## config.mk

```make
export PLATFORM = ihp-sg13g2
export DESIGN_NAME = mm_port_arbiter_flat
export DESIGN_NICKNAME = d
export VERILOG_FILES = /design/src/rtl/mm_port_arbiter_if.sv /design/src/rtl/mm_port_arbiter.sv /design/src/flat_wrapper.sv
export SDC_FILE = /design/constraint.sdc
export NUM_CORES = 1
export LEC_CHECK = 0
export BUFFER_PORTS_ARGS = -buffer_cell sg13g2_buf_2
export CAP_MARGIN = 20
export CORE_MARGIN = 17
export CORE_UTILIZATION = 33
export CTS_CLUSTER_DIAMETER = 30
export DETAILED_ROUTE_END_ITERATION = 8
export PLACE_DENSITY_LB_ADDON = 0.15
export SLEW_MARGIN = 20
export SYNTH_ARGS = -nofsm -noshare
export SYNTH_HDL_FRONTEND = slang
export SYNTH_SLANG_ARGS = --single-unit
```

## constraint.sdc

```tcl
create_clock -name clk -period 2.1 [get_ports clk]
set_input_delay 0.315 -clock clk [delete_from_list [all_inputs] [get_ports clk]]
set_output_delay 0.315 -clock clk [all_outputs]
set_load 0.05 [all_outputs]
```

## src/rtl/mm_port_arbiter_if.sv

```systemverilog
// Avalon-MM style command/response bundle used for both requester ports and the shared slave port.
// The master modport drives commands; the slave modport answers them.
interface mm_port_arbiter_if #(
    parameter int ADDRESS_SIZE = 8,
    parameter int REG_SIZE     = 32
);
    logic [ADDRESS_SIZE-1:0] address;
    logic [REG_SIZE-1:0]     writedata;
    logic                    write;
    logic                    read;
    logic [REG_SIZE-1:0]     readdata;
    logic                    readdatavalid;
    logic                    waitrequest;

    modport master (
        output address, writedata, write, read,
        input  readdata, readdatavalid, waitrequest
    );

    modport slave (
        input  address, writedata, write, read,
        output readdata, readdatavalid, waitrequest
    );
endinterface

```

## src/rtl/mm_port_arbiter.sv

```systemverilog
// Two-requester round-robin arbiter in front of a single Avalon-MM register slave,
// with a bounded wait for read data and a sticky timeout flag.
module mm_port_arbiter #(
    parameter int ADDRESS_SIZE = 8,
    parameter int REG_SIZE     = 32,
    parameter int RD_TIMEOUT   = 16
) (
    input  logic              clk,
    input  logic              rst_n,
    mm_port_arbiter_if.slave  m0,
    mm_port_arbiter_if.slave  m1,
    mm_port_arbiter_if.master slv,
    output logic              timeout_err
);

    localparam logic [1:0] IDLE    = 2'd0;
    localparam logic [1:0] BUSY    = 2'd1;
    localparam logic [1:0] RD_WAIT = 2'd2;

    localparam int                CNT_W    = (RD_TIMEOUT > 1) ? $clog2(RD_TIMEOUT) : 1;
    localparam logic [CNT_W-1:0]  CNT_LAST = CNT_W'(RD_TIMEOUT - 1);

    logic [1:0]              state_q, state_d;
    logic                    grant_q, grant_d;
    logic                    rrPtr_q, rrPtr_d;
    logic [CNT_W-1:0]        waitCnt_q, waitCnt_d;
    logic                    timeoutErr_q, timeoutErr_d;
    logic [REG_SIZE-1:0]     rdData0_q, rdData0_d;
    logic [REG_SIZE-1:0]     rdData1_q, rdData1_d;
    logic                    rdValid0_q, rdValid0_d;
    logic                    rdValid1_q, rdValid1_d;

    logic                    req0, req1;
    logic                    inBusy;
    logic [ADDRESS_SIZE-1:0] reqAddr;
    logic [REG_SIZE-1:0]     reqWdata;
    logic                    reqWrite;
    logic                    reqRead;
    logic [REG_SIZE-1:0]     respData;

    assign req0   = m0.read | m0.write;
    assign req1   = m1.read | m1.write;
    assign inBusy = (state_q == BUSY);

    // A requester raising read and write together is treated as a plain write.
    always_comb begin
        reqAddr  = grant_q ? m1.address   : m0.address;
        reqWdata = grant_q ? m1.writedata : m0.writedata;
        reqWrite = grant_q ? m1.write     : m0.write;
        reqRead  = (grant_q ? m1.read : m0.read) & ~reqWrite;
    end

    assign slv.address   = reqAddr;
    assign slv.writedata = reqWdata;
    assign slv.write     = inBusy & reqWrite;
    assign slv.read      = inBusy & reqRead;

    assign m0.waitrequest = (inBusy && !grant_q) ? slv.waitrequest : 1'b1;
    assign m1.waitrequest = (inBusy &&  grant_q) ? slv.waitrequest : 1'b1;

    assign m0.readdata      = rdData0_q;
    assign m0.readdatavalid = rdValid0_q;
    assign m1.readdata      = rdData1_q;
    assign m1.readdatavalid = rdValid1_q;
    assign timeout_err      = timeoutErr_q;

    // The pointer only moves once the granted command has fully completed,
    // including a read that ends by timing out.
    always_comb begin
        state_d      = state_q;
        grant_d      = grant_q;
        rrPtr_d      = rrPtr_q;
        waitCnt_d    = waitCnt_q;
        timeoutErr_d = timeoutErr_q;
        rdData0_d    = rdData0_q;
        rdData1_d    = rdData1_q;
        rdValid0_d   = 1'b0;
        rdValid1_d   = 1'b0;
        respData     = '1;

        case (state_q)
            IDLE: begin
                if (req0 || req1) begin
                    grant_d = (req0 && req1) ? rrPtr_q : req1;
                    state_d = BUSY;
                end
            end

            BUSY: begin
                if (reqWrite && !slv.waitrequest) begin
                    rrPtr_d = ~grant_q;
                    state_d = IDLE;
                end else if (reqRead && !slv.waitrequest) begin
                    waitCnt_d = '0;
                    state_d   = RD_WAIT;
                end else if (!reqWrite && !reqRead) begin
                    state_d = IDLE;
                end
            end

            RD_WAIT: begin
                if (slv.readdatavalid || (waitCnt_q == CNT_LAST)) begin
                    if (slv.readdatavalid) begin
                        respData = slv.readdata;
                    end else begin
                        timeoutErr_d = 1'b1;
                    end
                    if (grant_q) begin
                        rdData1_d  = respData;
                        rdValid1_d = 1'b1;
                    end else begin
                        rdData0_d  = respData;
                        rdValid0_d = 1'b1;
                    end
                    rrPtr_d = ~grant_q;
                    state_d = IDLE;
                end else begin
                    waitCnt_d = waitCnt_q + CNT_W'(1);
                end
            end

            default: begin
                state_d = IDLE;
            end
        endcase
    end

    always_ff @(posedge clk or negedge rst_n) begin
        if (!rst_n) begin
            state_q      <= IDLE;
            grant_q      <= 1'b0;
            rrPtr_q      <= 1'b0;
            waitCnt_q    <= '0;
            timeoutErr_q <= 1'b0;
            rdData0_q    <= '0;
            rdData1_q    <= '0;
            rdValid0_q   <= 1'b0;
            rdValid1_q   <= 1'b0;
        end else begin
            state_q      <= state_d;
            grant_q      <= grant_d;
            rrPtr_q      <= rrPtr_d;
            waitCnt_q    <= waitCnt_d;
            timeoutErr_q <= timeoutErr_d;
            rdData0_q    <= rdData0_d;
            rdData1_q    <= rdData1_d;
            rdValid0_q   <= rdValid0_d;
            rdValid1_q   <= rdValid1_d;
        end
    end

endmodule

```

## src/flat_wrapper.sv

```systemverilog
// flat-port wrapper written by rule: the top's interface ports become plain ports
module mm_port_arbiter_flat 
#(
    parameter int ADDRESS_SIZE = 8,
    parameter int REG_SIZE     = 32,
    parameter int RD_TIMEOUT   = 16
)
  (clk, rst_n, timeout_err, m0_address, m0_writedata, m0_write, m0_read, m0_readdata, m0_readdatavalid, m0_waitrequest, m1_address, m1_writedata, m1_write, m1_read, m1_readdata, m1_readdatavalid, m1_waitrequest, slv_address, slv_writedata, slv_write, slv_read, slv_readdata, slv_readdatavalid, slv_waitrequest);
  mm_port_arbiter_if #(.ADDRESS_SIZE(ADDRESS_SIZE), .REG_SIZE(REG_SIZE)) m0_i ();
  mm_port_arbiter_if #(.ADDRESS_SIZE(ADDRESS_SIZE), .REG_SIZE(REG_SIZE)) m1_i ();
  mm_port_arbiter_if #(.ADDRESS_SIZE(ADDRESS_SIZE), .REG_SIZE(REG_SIZE)) slv_i ();
  input  logic clk;
  input  logic rst_n;
  output logic timeout_err;
  input wire logic [$bits(m0_i.address)-1:0] m0_address;
  input wire logic [$bits(m0_i.writedata)-1:0] m0_writedata;
  input wire logic [$bits(m0_i.write)-1:0] m0_write;
  input wire logic [$bits(m0_i.read)-1:0] m0_read;
  output wire logic [$bits(m0_i.readdata)-1:0] m0_readdata;
  output wire logic [$bits(m0_i.readdatavalid)-1:0] m0_readdatavalid;
  output wire logic [$bits(m0_i.waitrequest)-1:0] m0_waitrequest;
  input wire logic [$bits(m1_i.address)-1:0] m1_address;
  input wire logic [$bits(m1_i.writedata)-1:0] m1_writedata;
  input wire logic [$bits(m1_i.write)-1:0] m1_write;
  input wire logic [$bits(m1_i.read)-1:0] m1_read;
  output wire logic [$bits(m1_i.readdata)-1:0] m1_readdata;
  output wire logic [$bits(m1_i.readdatavalid)-1:0] m1_readdatavalid;
  output wire logic [$bits(m1_i.waitrequest)-1:0] m1_waitrequest;
  output wire logic [$bits(slv_i.address)-1:0] slv_address;
  output wire logic [$bits(slv_i.writedata)-1:0] slv_writedata;
  output wire logic [$bits(slv_i.write)-1:0] slv_write;
  output wire logic [$bits(slv_i.read)-1:0] slv_read;
  input wire logic [$bits(slv_i.readdata)-1:0] slv_readdata;
  input wire logic [$bits(slv_i.readdatavalid)-1:0] slv_readdatavalid;
  input wire logic [$bits(slv_i.waitrequest)-1:0] slv_waitrequest;
  assign m0_i.address = m0_address;
  assign m0_i.writedata = m0_writedata;
  assign m0_i.write = m0_write;
  assign m0_i.read = m0_read;
  assign m0_readdata = m0_i.readdata;
  assign m0_readdatavalid = m0_i.readdatavalid;
  assign m0_waitrequest = m0_i.waitrequest;
  assign m1_i.address = m1_address;
  assign m1_i.writedata = m1_writedata;
  assign m1_i.write = m1_write;
  assign m1_i.read = m1_read;
  assign m1_readdata = m1_i.readdata;
  assign m1_readdatavalid = m1_i.readdatavalid;
  assign m1_waitrequest = m1_i.waitrequest;
  assign slv_address = slv_i.address;
  assign slv_writedata = slv_i.writedata;
  assign slv_write = slv_i.write;
  assign slv_read = slv_i.read;
  assign slv_i.readdata = slv_readdata;
  assign slv_i.readdatavalid = slv_readdatavalid;
  assign slv_i.waitrequest = slv_waitrequest;
  mm_port_arbiter #(.ADDRESS_SIZE(ADDRESS_SIZE), .REG_SIZE(REG_SIZE), .RD_TIMEOUT(RD_TIMEOUT)) u_core (.clk(clk), .rst_n(rst_n), .m0(m0_i), .m1(m1_i), .slv(slv_i), .timeout_err(timeout_err));
endmodule
```

Yosys cells after proc, flatten, opt, wreduce, memory -nomap -nowiden
Cells that the tools add are included.
- flip-flop bits (word level): 75
- bits in latches: 0
- bits in writable memories: 0
- bits in read-only memories: 0
- output and inout port bits: 111
- logic and storage cells: 76
- memories: 0
- $add $sub $neg: 1
- multiply operators: 0
- div/mod/pow operators: 0
- magnitude comparators: 0
- equality and inequality tests: 10
- shifts and indexed selects: 0
- mux-type cells: 27
- bitwise operators: 8
- reduce and logical (&&, ||, !) cells: 21
- operator list (kind ; number):
    two-way mux 32 bit ; 2
    AND reduction 3 bit ; 5
    two-way mux 1 bit ; 13
    two-way mux 4 bit ; 3
    two-way mux 2 bit ; 5
    two-way mux 8 bit ; 1
    != test 2 bit, second input constant ; 4
    one-hot mux 4 bit (2 select lines) ; 1
    logical AND 1 bit ; 6
    one-hot mux 2 bit (3 select lines) ; 1
    adder 4 x 1 -> 4 bit, second input constant ; 1
    equality test 4 bit, second input constant ; 1
    logical NOT 1 bit ; 4
    != test 2 x 1 -> 1 bit, second input constant ; 2
    != test 4 bit, second input constant ; 1
    AND reduction 4 bit ; 1
    AND 1 bit ; 3
    inverter 1 bit ; 3
    equality test 2 x 1 -> 1 bit, second input constant ; 1
    equality test 2 bit, second input constant ; 1
    logical NOT 2 bit ; 1
    logical OR 1 bit ; 2
    bitwise OR 1 bit ; 2
    one-hot mux 1 bit (2 select lines) ; 1
    other kinds (2) ; 2

Depth between registers and ports, before layout
Gate-level depths: netlist of run 1.
- word-level depth: 9
- gate-level depth with buffers: 6
- mapped depth without buffers: 5

Worst setup path after synthesis of run 1
No wires, ideal clock.
- path kind: register to output
- start: reg u_core.grant_q
- end: out slv_address[0]
- data arrival time: 856 ps
- path slack: 929 ps
- stages on the path, launching flop included: 4
- path buffers: 2
- cell sequence: dfrbpq_1 -> buf_8 -> buf_1 -> mux2_1
- cells in the longest elaborated chain, start to end: 1
- ends and longest elaborated chain (element ; line ; RTL):
    start, declared ; mm_port_arbiter.sv:24 ; logic grant_q, grant_d;
    start signal, assigned ; mm_port_arbiter.sv:141 ; grant_q <= grant_d;
    two-way mux 8 bit ; mm_port_arbiter.sv:47 ; reqAddr = grant_q ? m1.address : m0.address;
    end, declared ; flat_wrapper.sv:29 ; output wire logic [$bits(slv_i.address)-1:0] slv_address;
Every way passes these cells.

Final worst setup path of run 1
- start: reg u_core.grant_q
- end: out slv_address[3]
The elaborated chain is that of the path after synthesis.

==> impl_metrics.ini, run 1 <==
[flow_run]
drv_cap = 0

[pwr]
powerDensity_mw_per_mm2 = 801.7
leakagePower_nw = 664.2
ir_worst_vdd_mv = 8.074

[logic_synthesis]
netlist_instances = 350
yosysWarnings = 1
synth-simple-area-share_pct = 4.479
synth_compound_area_share_pct = 13.37
synth.distinct_cells = 25
synth_seq_cells = 75
syn-num-nets = 470
synth_mux_area_share_pct = 11.91
syn_avg_cell_area_sq_um = 18.29
syn-cell-area_sq_mm = 0.006403
synthXorXnorAreaFrac_pct = 0.2268
yosys_most_used_dff = dfrbpq_1
seq_area_frac_synth_pct = 57.40
synth_comb_area_leader = compound AO/OA/AOI/OAI gates

[sta]
finalSetupViolations = 0
tightest_slew_ps = 278.7
drv_slew = 0
finalWorstPathRequiredPeriod_ps = 1696
rsz0062_at_grt = no
maxSlewHeadroom_pct = 88.89
fmax_mhz = 589.8
skew_ps = 5.777
fin_setup_tns_ps = 0
post-route-period-util_pct = 80.74
drv_fanout = 1
hold_viol = 0

[global_route]
grt_overflow = 0
antenna_found_initial = 0
grt_pass1_wl_um = 27350
grt_max_degree = 17
grt_pass1_vias = 3614
grt_util_all_layers_pct = 8.163

[floorplanning]
pin_count = 231
die_x_um = 173.3
initial_core_util_pct = 33.92
num_tap_cells = 0
die-area_sq_mm = 0.03003
core_sq_mm = 0.01888
die-height_um = 173.3
rows = 36

[detailed_routing]
routed_via_density = 5.333
antenna_left = 0
wl_per_cell_um = 29.94
first_iter_violations = 92
drcViolationCount = 0
num_vias = 3312
dr.pass1.iters = 4
totalWireLength_um = 18590

[layout]
stdcell_area_sq_mm = 0.009288
synthToLayoutAreaGrowth_pct = 45.06
antenna_cells = 0
seqCellArea_sq_mm = 0.003674
fin_nets = 738
multi_input_area_sq_mm = 0.001921
drive_gt1_share_pct = 41.22
nFillCells = 1125

[critical_path]
arrival_ps = 1380
path_max_fanout = 8
path_class = reg -> out
cp-start-kind = flip-flop
worst_ep_required_time_ps = 1780
end_kind = output port

[status]
failed_checks = fanout limit
status = finished, violations left

[clocking]
cts_made_buffers = 17
clock_latency_ps = 290
clkTransAtPathRegs_ps = 30
cts-root-buf = buf_8
cts_tree = built
cts.htree.levels = 4
cts.path.max_buffers = 2
cts_hold_buf = 0
clock-sinks = 75
cts_resized = 0
postCtsSetupRepairBufs = 0

[place]
dp_hpwl_um = 15510
io_buffers = 230
gp_congestion = 0.5360
placed_area_sq_mm = 0.008511

[hold_path]
hold_path_class = in -> reg
-- per-layer routing --
metal   up-vias  GRT usage [%]  wire length (um)
Metal4        0              0               127
Metal2     1544          22.46             11340
Metal1     1752              -                 -
Metal3       16          11.55              7125
Metal5        -              0                 0
-- through the flow --
stage	power, mW	setup WS (ps)	hold WS [ps]	cells	util (%)
final	7.446	404.4	202.9	621	49.20
after global routing	7.738	315.0	184.6	621	49.20
after CTS	7.503	375.3	183.9	621	49.20
after detailed placement	5.860	689.2	276.9	599	45.09
after global placement	5.832	719.5	276.1	599	45.09
after floorplan	4.926	928.8	281.1	350	-
-- layout make-up --
| class | count | share of cell area [%] |
|---|---|---|
| timing repair buffer | 266 | 25.32 |
| clock inverter | 5 | 0.2930 |
| inverter | 103 | 6.075 |
| clock buffer | 17 | 8.068 |
| multi-input combinational | 155 | 20.69 |
| sequential | 75 | 39.56 |
-- power breakdown --
part	total [mW]	switching, mW	internal (mW)
registers	2.91	0.240	2.67
clock network	1.62	0.475	1.14
logic	2.92	1.97	0.946
total	7.45	2.69	4.76
-- critical path, cell delays in order (launching register included) --
cell and delay, ps:
dfrbpq_1 260, buf_1 210, buf_1 260, mux2_1 220, buf_2 140
-- sequential cells by signal (all words and copies together) (netlist names) --
register	count
u_core.m0.readdata	32
u_core.waitCnt_q	4
u_core.timeout_err	1
u_core.rrPtr_q	1
u_core.m1.readdata	32
u_core.grant_q	1
u_core.state_q	2
u_core.m0.readdatavalid	1
u_core.m1.readdatavalid	1
-- cell usage in the layout, fill, tap and decap left out, types with 2 or more instances in the layout --
cell / n
nand2b_1: 4
a21oi_1: 2
dfrbpq_1: 75
buf_2: 232
nor2b_1: 2
nor2_1: 6
nand2_2: 2
and4_1: 2
buf_1: 34
a22oi_1: 65
nand2_1: 7
buf_16: 16
mux2_1: 42
nand3b_1: 2
inv_1: 106
inv_2: 2
o21ai_1: 13
-- Yosys cell counts, types with 3 or more instances --
| library cell | count | area share [%] |
|---|---|---|
| a22oi_1 | 65 | 11 |
| buf_1 | 7 | 0.79 |
| buf_2 | 3 | 0.43 |
| buf_8 | 7 | 2.6 |
| dfrbpq_1 | 75 | 57 |
| inv_1 | 101 | 8.6 |
| mux2_1 | 42 | 12 |
| nand2_1 | 7 | 0.79 |
| nand2b_1 | 4 | 0.57 |
| nor2_1 | 6 | 0.68 |
| o21ai_1 | 13 | 1.8 |
-- final timing paths --
kind                                      from  slack [ps]  depth (start not counted)                     end
hold / removal                slv_readdata[11]         200                          3  u_core.m1.readdata[11]
setup / recovery                u_core.grant_q         400                          4          slv_address[3]
max in group asynchronous                rst_n        1280                          3  u_core.m0.readdata[20]
min in group asynchronous                rst_n         270                          1   u_core.m1.readdata[2]
hold reg to reg             u_core.timeout_err         280                          2      u_core.timeout_err
setup reg to reg           u_core.waitCnt_q[0]         710                          7  u_core.m0.readdata[21]
-- kinds of logic after synthesis --
kind of cell              after synthesis
buffers and inverters                 120
AOI/OAI and AO/OA                      81
DFF                                    75
muxes                                  42
and+or+nand+nor                        31
xor gates and xnor gates                1
(Power assumes the default switching activity.)
==> run 2: changes to the inputs <==
==> constraint.sdc (replaced) <==
create_clock -name clk -period 1.35 [get_ports clk]
set_input_delay 0.2025 -clock clk [delete_from_list [all_inputs] [get_ports clk]]
set_output_delay 0.2025 -clock clk [all_outputs]
set_load 0.05 [all_outputs]
==> run 2 against run 1 <==
  * The flow still finishes with violations (fanout limit)
  * Via count increased by 1.1%
  * Count of clock-buffer cells in the layout unchanged
  * Sequential cell count unchanged
  * Highest routed layer unchanged
==> impl_metrics.ini, run 2 (synthesis results as in run 1) <==
[status]
status = finished, violations left
failed_checks = fanout limit

[detailed_routing]
num_vias = 3347
totalWireLength_um = 18430
drt-metal2-wl_um = 11230
wl_metal3_um = 6921
drcViolationCount = 0
wl_per_cell_um = 29.35
wl_metal4_um = 283
routed_via_density = 5.330
first_iter_violations = 122
dr.pass1.iters = 4
antenna_left = 0

[layout]
final_common_cell = buf_2
drive_gt1_share_pct = 42.99
antenna_cells = 0
final_cell_mix = buf_2 (228), inv_1 (106), dfrbpq_1 (74)
fin_nets = 745
synthToLayoutAreaGrowth_pct = 48.31

[place]
dp_hpwl_um = 15460
gp_congestion = 0.5365
io_buffers = 230

[floorplanning]
die-height_um = 173.3
die_x_um = 173.3
initial_core_util_pct = 33.92
num_tap_cells = 0
rows = 36
die-area_sq_mm = 0.03003
core_sq_mm = 0.01888
pin_count = 231

[flow_run]
drv_cap = 0

[critical_path]
path_max_fanout = 8
worstRegToRegCells = 6
critical_path.startpoint = u_core.grant_q
end_kind = output port
cp-start-kind = flip-flop
worst_ep_required_time_ps = 1150
ff2ff_setup_slack_ps = 180
rr_startpoint = u_core.waitCnt_q[0]
arrival_ps = 1080
path_class = reg -> out

[pwr]
power_frac_seq_pct = 38.5
total_power_mw = 11.73
p_int_mw = 7.541
p_comb_share_pct = 40.1
powerDensity_mw_per_mm2 = 1235
clockPowerShare_pct = 21.4
ir_worst_vdd_mv = 14.35
p_sw_mw = 4.189
p_sw_share_pct = 35.71
leakagePower_nw = 655.7

[sta]
fin_setup_tns_ps = 0
post-route-period-util_pct = 94.89
tightest_slew_ps = 243.1
drv_slew = 0
hold_viol = 0
finalSetupViolations = 0
rsz0062_at_grt = no
fmax_mhz = 780.6
skew_ps = 9.270
drv_fanout = 1
maxSlewHeadroom_pct = 90.30
finalWorstPathRequiredPeriod_ps = 1281

[clocking]
cts.htree.levels = 4
cts_made_buffers = 17
clkTransAtPathRegs_ps = 30
cts-root-buf = buf_8
postCtsSetupRepairBufs = 0
clock-sinks = 75
cts.path.max_buffers = 2
cts_tree = built
clock_latency_ps = 290
cts_hold_buf = 0

[global_route]
grt_pass1_wl_um = 27120
antenna_found_initial = 0
grt_pass1_vias = 3546
grt_max_degree = 17
grt_util_all_layers_pct = 8.169
grt_overflow = 0

[hold_path]
hold_path_startpoint = slv_readdata[4]
whs_path_depth = 3
hold_path_class = in -> reg
run 2: cell types whose count changed in the layout (fill, tap and decap cells not counted):
cell      before  now
and4_1         2    1
and4_2         0    1
buf_1         34   29
buf_2        232  228
buf_4          0   11
buf_8          1    6
dfrbpq_1      75   74
dfrbpq_2       0    1
run 2: layout make-up:
cell class / instances / area [sq um]
inverter: 103 / 564.3
clock buffer: 17 / 749.3
timing repair buffer: 273 / 2556
multi-input combinational: 155 / 1923
sequential: 75 / 3676
clock inverter: 5 / 27.22
fill: 1115 / 9380
run 2: power by group through the flow:
stage | combinational [mW] | sequential [mW] | clock, mW
2_1_floorplan | 1.84 | 5.82 | 0
6_report | 4.71 | 4.51 | 2.51
3_3_place_gp | 4.61 | 4.53 | 0
4_1_cts | 4.69 | 4.52 | 2.55
3_5_place_dp | 4.65 | 4.53 | 0
5_1_grt | 4.96 | 4.59 | 2.63
run 2: final timing paths:
kind,endpoint
worst max-delay path,slv_read
worst min-delay path,u_core.m1.readdata[4]
worst max register to register,u_core.m1.readdata[2]
worst min register to register,u_core.timeout_err
max in group asynchronous,u_core.m1.readdata[31]
min in group asynchronous,u_core.m1.readdata[1]
run 2: layer usage:
metal | track usage (%) | vias up | part of all wire, %
Metal1 | - | 1775 | -
Metal2 | 22.92 | 1530 | 61
Metal4 | 0.01498 | 0 | 1.5
Metal3 | 11.20 | 42 | 38
Metal5 | 0 | - | 0
run 2: stage by stage:
step                      worst slack, ps  cell area [sq um]  cells  hold WS, ps  util (%)
after floorplan                     246.6               6403    350        281.1         -
after global placement              215.8               8644    606        285.5     45.79
after detailed placement            172.8               8644    606        287.6     45.79
after CTS                           2.888               9444    628        65.73     50.03
after global routing                14.93               9497    628        62.17     50.31
final                               68.93               9497    628        88.24     50.31
run 2: what timing repair did:
| action | CTS | global route |
|---|---|---|
| gates resized for setup | 5 | 9 |
| setup endpoints to repair | 36 | 34 |
| hold endpoints to repair | 0 | 0 |
| gates cloned | 0 | 0 |
run 2: critical path, cell delays in order, from the launching register on:
cell	delay (ps)
dfrbpq_2	230
buf_8	110
mux2_1	140
and4_2	210
buf_8	100
==> run 3: changes to the inputs <==
--- a/config.mk
+++ b/config.mk
@@ -5,12 +5,14 @@
 export SDC_FILE = /design/constraint.sdc
 export NUM_CORES = 1
 export LEC_CHECK = 0
+export ABC_AREA = 1
 export BUFFER_PORTS_ARGS = -buffer_cell sg13g2_buf_2
 export CAP_MARGIN = 20
 export CORE_MARGIN = 17
 export CORE_UTILIZATION = 33
 export CTS_CLUSTER_DIAMETER = 30
 export DETAILED_ROUTE_END_ITERATION = 8
+export GPL_ROUTABILITY_DRIVEN = 0
 export PLACE_DENSITY_LB_ADDON = 0.15
 export SLEW_MARGIN = 20
 export SYNTH_ARGS = -nofsm -noshare
==> run 3 against run 2 <==
  * First-iteration DRC count increased by 46%
  * Critical endpoint is now slv_writedata[31]
  * Die area increased by 12%
  * Largest cell class unchanged
  * Setup slack got worse by 1.8 ps
  * The flow still finishes with violations (fanout limit)
==> impl_metrics.ini, run 3 <==
[clocking]
cts_made_buffers = 17
clock-sinks = 75
clkTransAtPathRegs_ps = 30
cts.path.max_buffers = 2
clock_latency_ps = 290
cts_tree = built
cts-root-buf = buf_8
cts.htree.levels = 4

[floorplanning]
die-height_um = 183.3
rows = 38
initial_core_util_pct = 34.42
die_x_um = 183.3
num_tap_cells = 0
pin_count = 231
core_sq_mm = 0.02137
die-area_sq_mm = 0.03360

[logic_synthesis]
yosysWarnings = 1
netlist_instances = 446
ys_top_cells_by_count = nand2_1 (143), dfrbpq_1 (75), nand4_1 (65)
synth.most_common_cell = nand2_1
synth_seq_cells = 75
synth_comb_area_leader = simple AND/OR/NAND/NOR gates
synthXorXnorAreaFrac_pct = 0
synth_mux_area_share_pct = 9.864
synth.distinct_cells = 22
yosys_most_used_dff = dfrbpq_1
synth_top_area_share_pct = 49.94
syn_avg_cell_area_sq_um = 16.50
seq_area_frac_synth_pct = 49.94
synth_compound_area_share_pct = 0.8138
synth_top_area_cell = dfrbpq_1
synth-simple-area-share_pct = 31.76
syn-num-nets = 566
synthTopCellsByArea = dfrbpq_1 (50%), nand2_1 (14%), mux2_1 (9.9%)
syn-cell-area_sq_mm = 0.007357

[detailed_routing]
totalWireLength_um = 21030
antenna_left = 0
routed_via_density = 5.453
wl_metal4_um = 162
drcViolationCount = 0
num_vias = 3981
wl_per_cell_um = 28.80
dr.pass1.iters = 4
wl_metal3_um = 8904
drt-metal2-wl_um = 11960
first_iter_violations = 178

[critical_path]
cp_slowest_cell = dfrbpq_2
arrival_ps = 1080
cp_slowest_stage_delay_ps = 250
path_max_fanout = 8
crit_chain = buf_8 -> buf_4 -> mux2_1 -> buf_2
worst_ep_required_time_ps = 1150
path_class = reg -> out
critical_path.startpoint = u_core.grant_q
cp-start-kind = flip-flop
end_kind = output port
rr_startpoint = u_core.waitCnt_q[0]

[place]
dp_hpwl_um = 17470
io_buffers = 230
dp.cells = 703

[pwr]
p_sw_share_pct = 35.16
ir_worst_vdd_mv = 23.12
leakagePower_nw = 760.3
p_int_mw = 7.327
power_frac_seq_pct = 38.9
clockPowerShare_pct = 22.4
p_comb_share_pct = 38.7
p_sw_mw = 3.974
powerDensity_mw_per_mm2 = 1090

[layout]
antenna_cells = 0
fin_nets = 847
synthToLayoutAreaGrowth_pct = 40.96
fin_cells = 730
final_cell_mix = buf_2 (235), nand2_1 (143), dfrbpq_1 (74)
drive_gt1_share_pct = 37.26
final_common_cell = buf_2

[global_route]
grt_pass1_wl_um = 30790
grt_util_all_layers_pct = 8.269
grt_pass1_vias = 4291
grt_max_degree = 17
grt_overflow = 0
antenna_found_initial = 0

[hold_path]
hold_path_class = in -> reg
hold_path_startpoint = slv_waitrequest

[status]
failed_checks = fanout limit
status = finished, violations left

[sta]
finalWorstPathRequiredPeriod_ps = 1283
fin_setup_tns_ps = 0
drv_fanout = 1
fmax_mhz = 779.5
post-route-period-util_pct = 95.03
tightest_slew_ps = 256.0
skew_ps = 8.054
finalSetupViolations = 0
maxSlewHeadroom_pct = 89.79
hold_viol = 0
drv_slew = 0

[flow_run]
drv_cap = 0
==> run 3: layout make-up <==
class                           instances  area, sq um
Sequential cell                        75         3676
Clock inverter                          5        27.22
Timing Repair Buffer                  303         2727
Clock buffer                           17        749.3
Fill cell                            1269        11000
Multi-Input combinational cell        319         3126
Inverter                               11        65.32
==> run 3: through the flow <==
stage | hold slack (ps) | area [sq um] | total power, mW | util, % | setup slack [ps]
detailed placement | 277.4 | 9497 | 8.737 | 44.43 | 144.0
finish | 106.6 | 10370 | 11.30 | 48.52 | 67.10
floorplan | 280.8 | 7357 | 7.384 | - | 168.3
CTS | 95.10 | 10300 | 11.35 | 48.21 | 25.86
global route | 104.1 | 10370 | 11.79 | 48.52 | -13.84
global placement | 276.2 | 9497 | 8.703 | 44.43 | 146.5
==> run 3: path summary, 6_finish.rpt <==
check | cells past startpoint | end | slack [ps]
min reg2reg | 2 | u_core.m1.readdata[20] | 280
max | 4 | slv_writedata[31] | 70
min in group asynchronous | 1 | u_core.m1.readdata[11] | 140
min | 3 | u_core.state_q[0] | 110
max reg2reg | 8 | u_core.m1.readdata[25] | 160
max in group asynchronous | 3 | u_core.m0.readdatavalid | 740
==> run 3: kinds of logic after synthesis <==
group | after synthesis
simple gates | 273
flops | 75
mux | 40
buf+inv | 52
compound gates | 6
==> run 3: what timing repair did <==
action	CTS	global route
gates resized for setup	7	6
setup endpoints to repair	26	13
hold buffers	0	0
gates cloned	0	0
setup buffers	0	5
==> run 3: power groups by stage <==
stage	sequential, mW	combinational, mW	clock, mW
finish	4.40	4.37	2.53
global route	4.47	4.65	2.66
CTS	4.41	4.36	2.57
detailed placement	4.42	4.31	0
global placement	4.42	4.28	0
floorplan	5.51	1.87	0
==> run 3: metal layers <==
metal   up-vias  GRT usage, %  part of all wire, %
Metal5        -             0                    0
Metal3       40         12.91                   42
Metal1     2139             -                    -
Metal2     1802         21.08                   57
Metal4        0             0                 0.77
==> run 3: worst max-delay path, delay by kind of cell (launching register included) <==
family	cells	cell delay (ps)
buffers and inverters	3	370
muxes	1	170
DFF	1	250
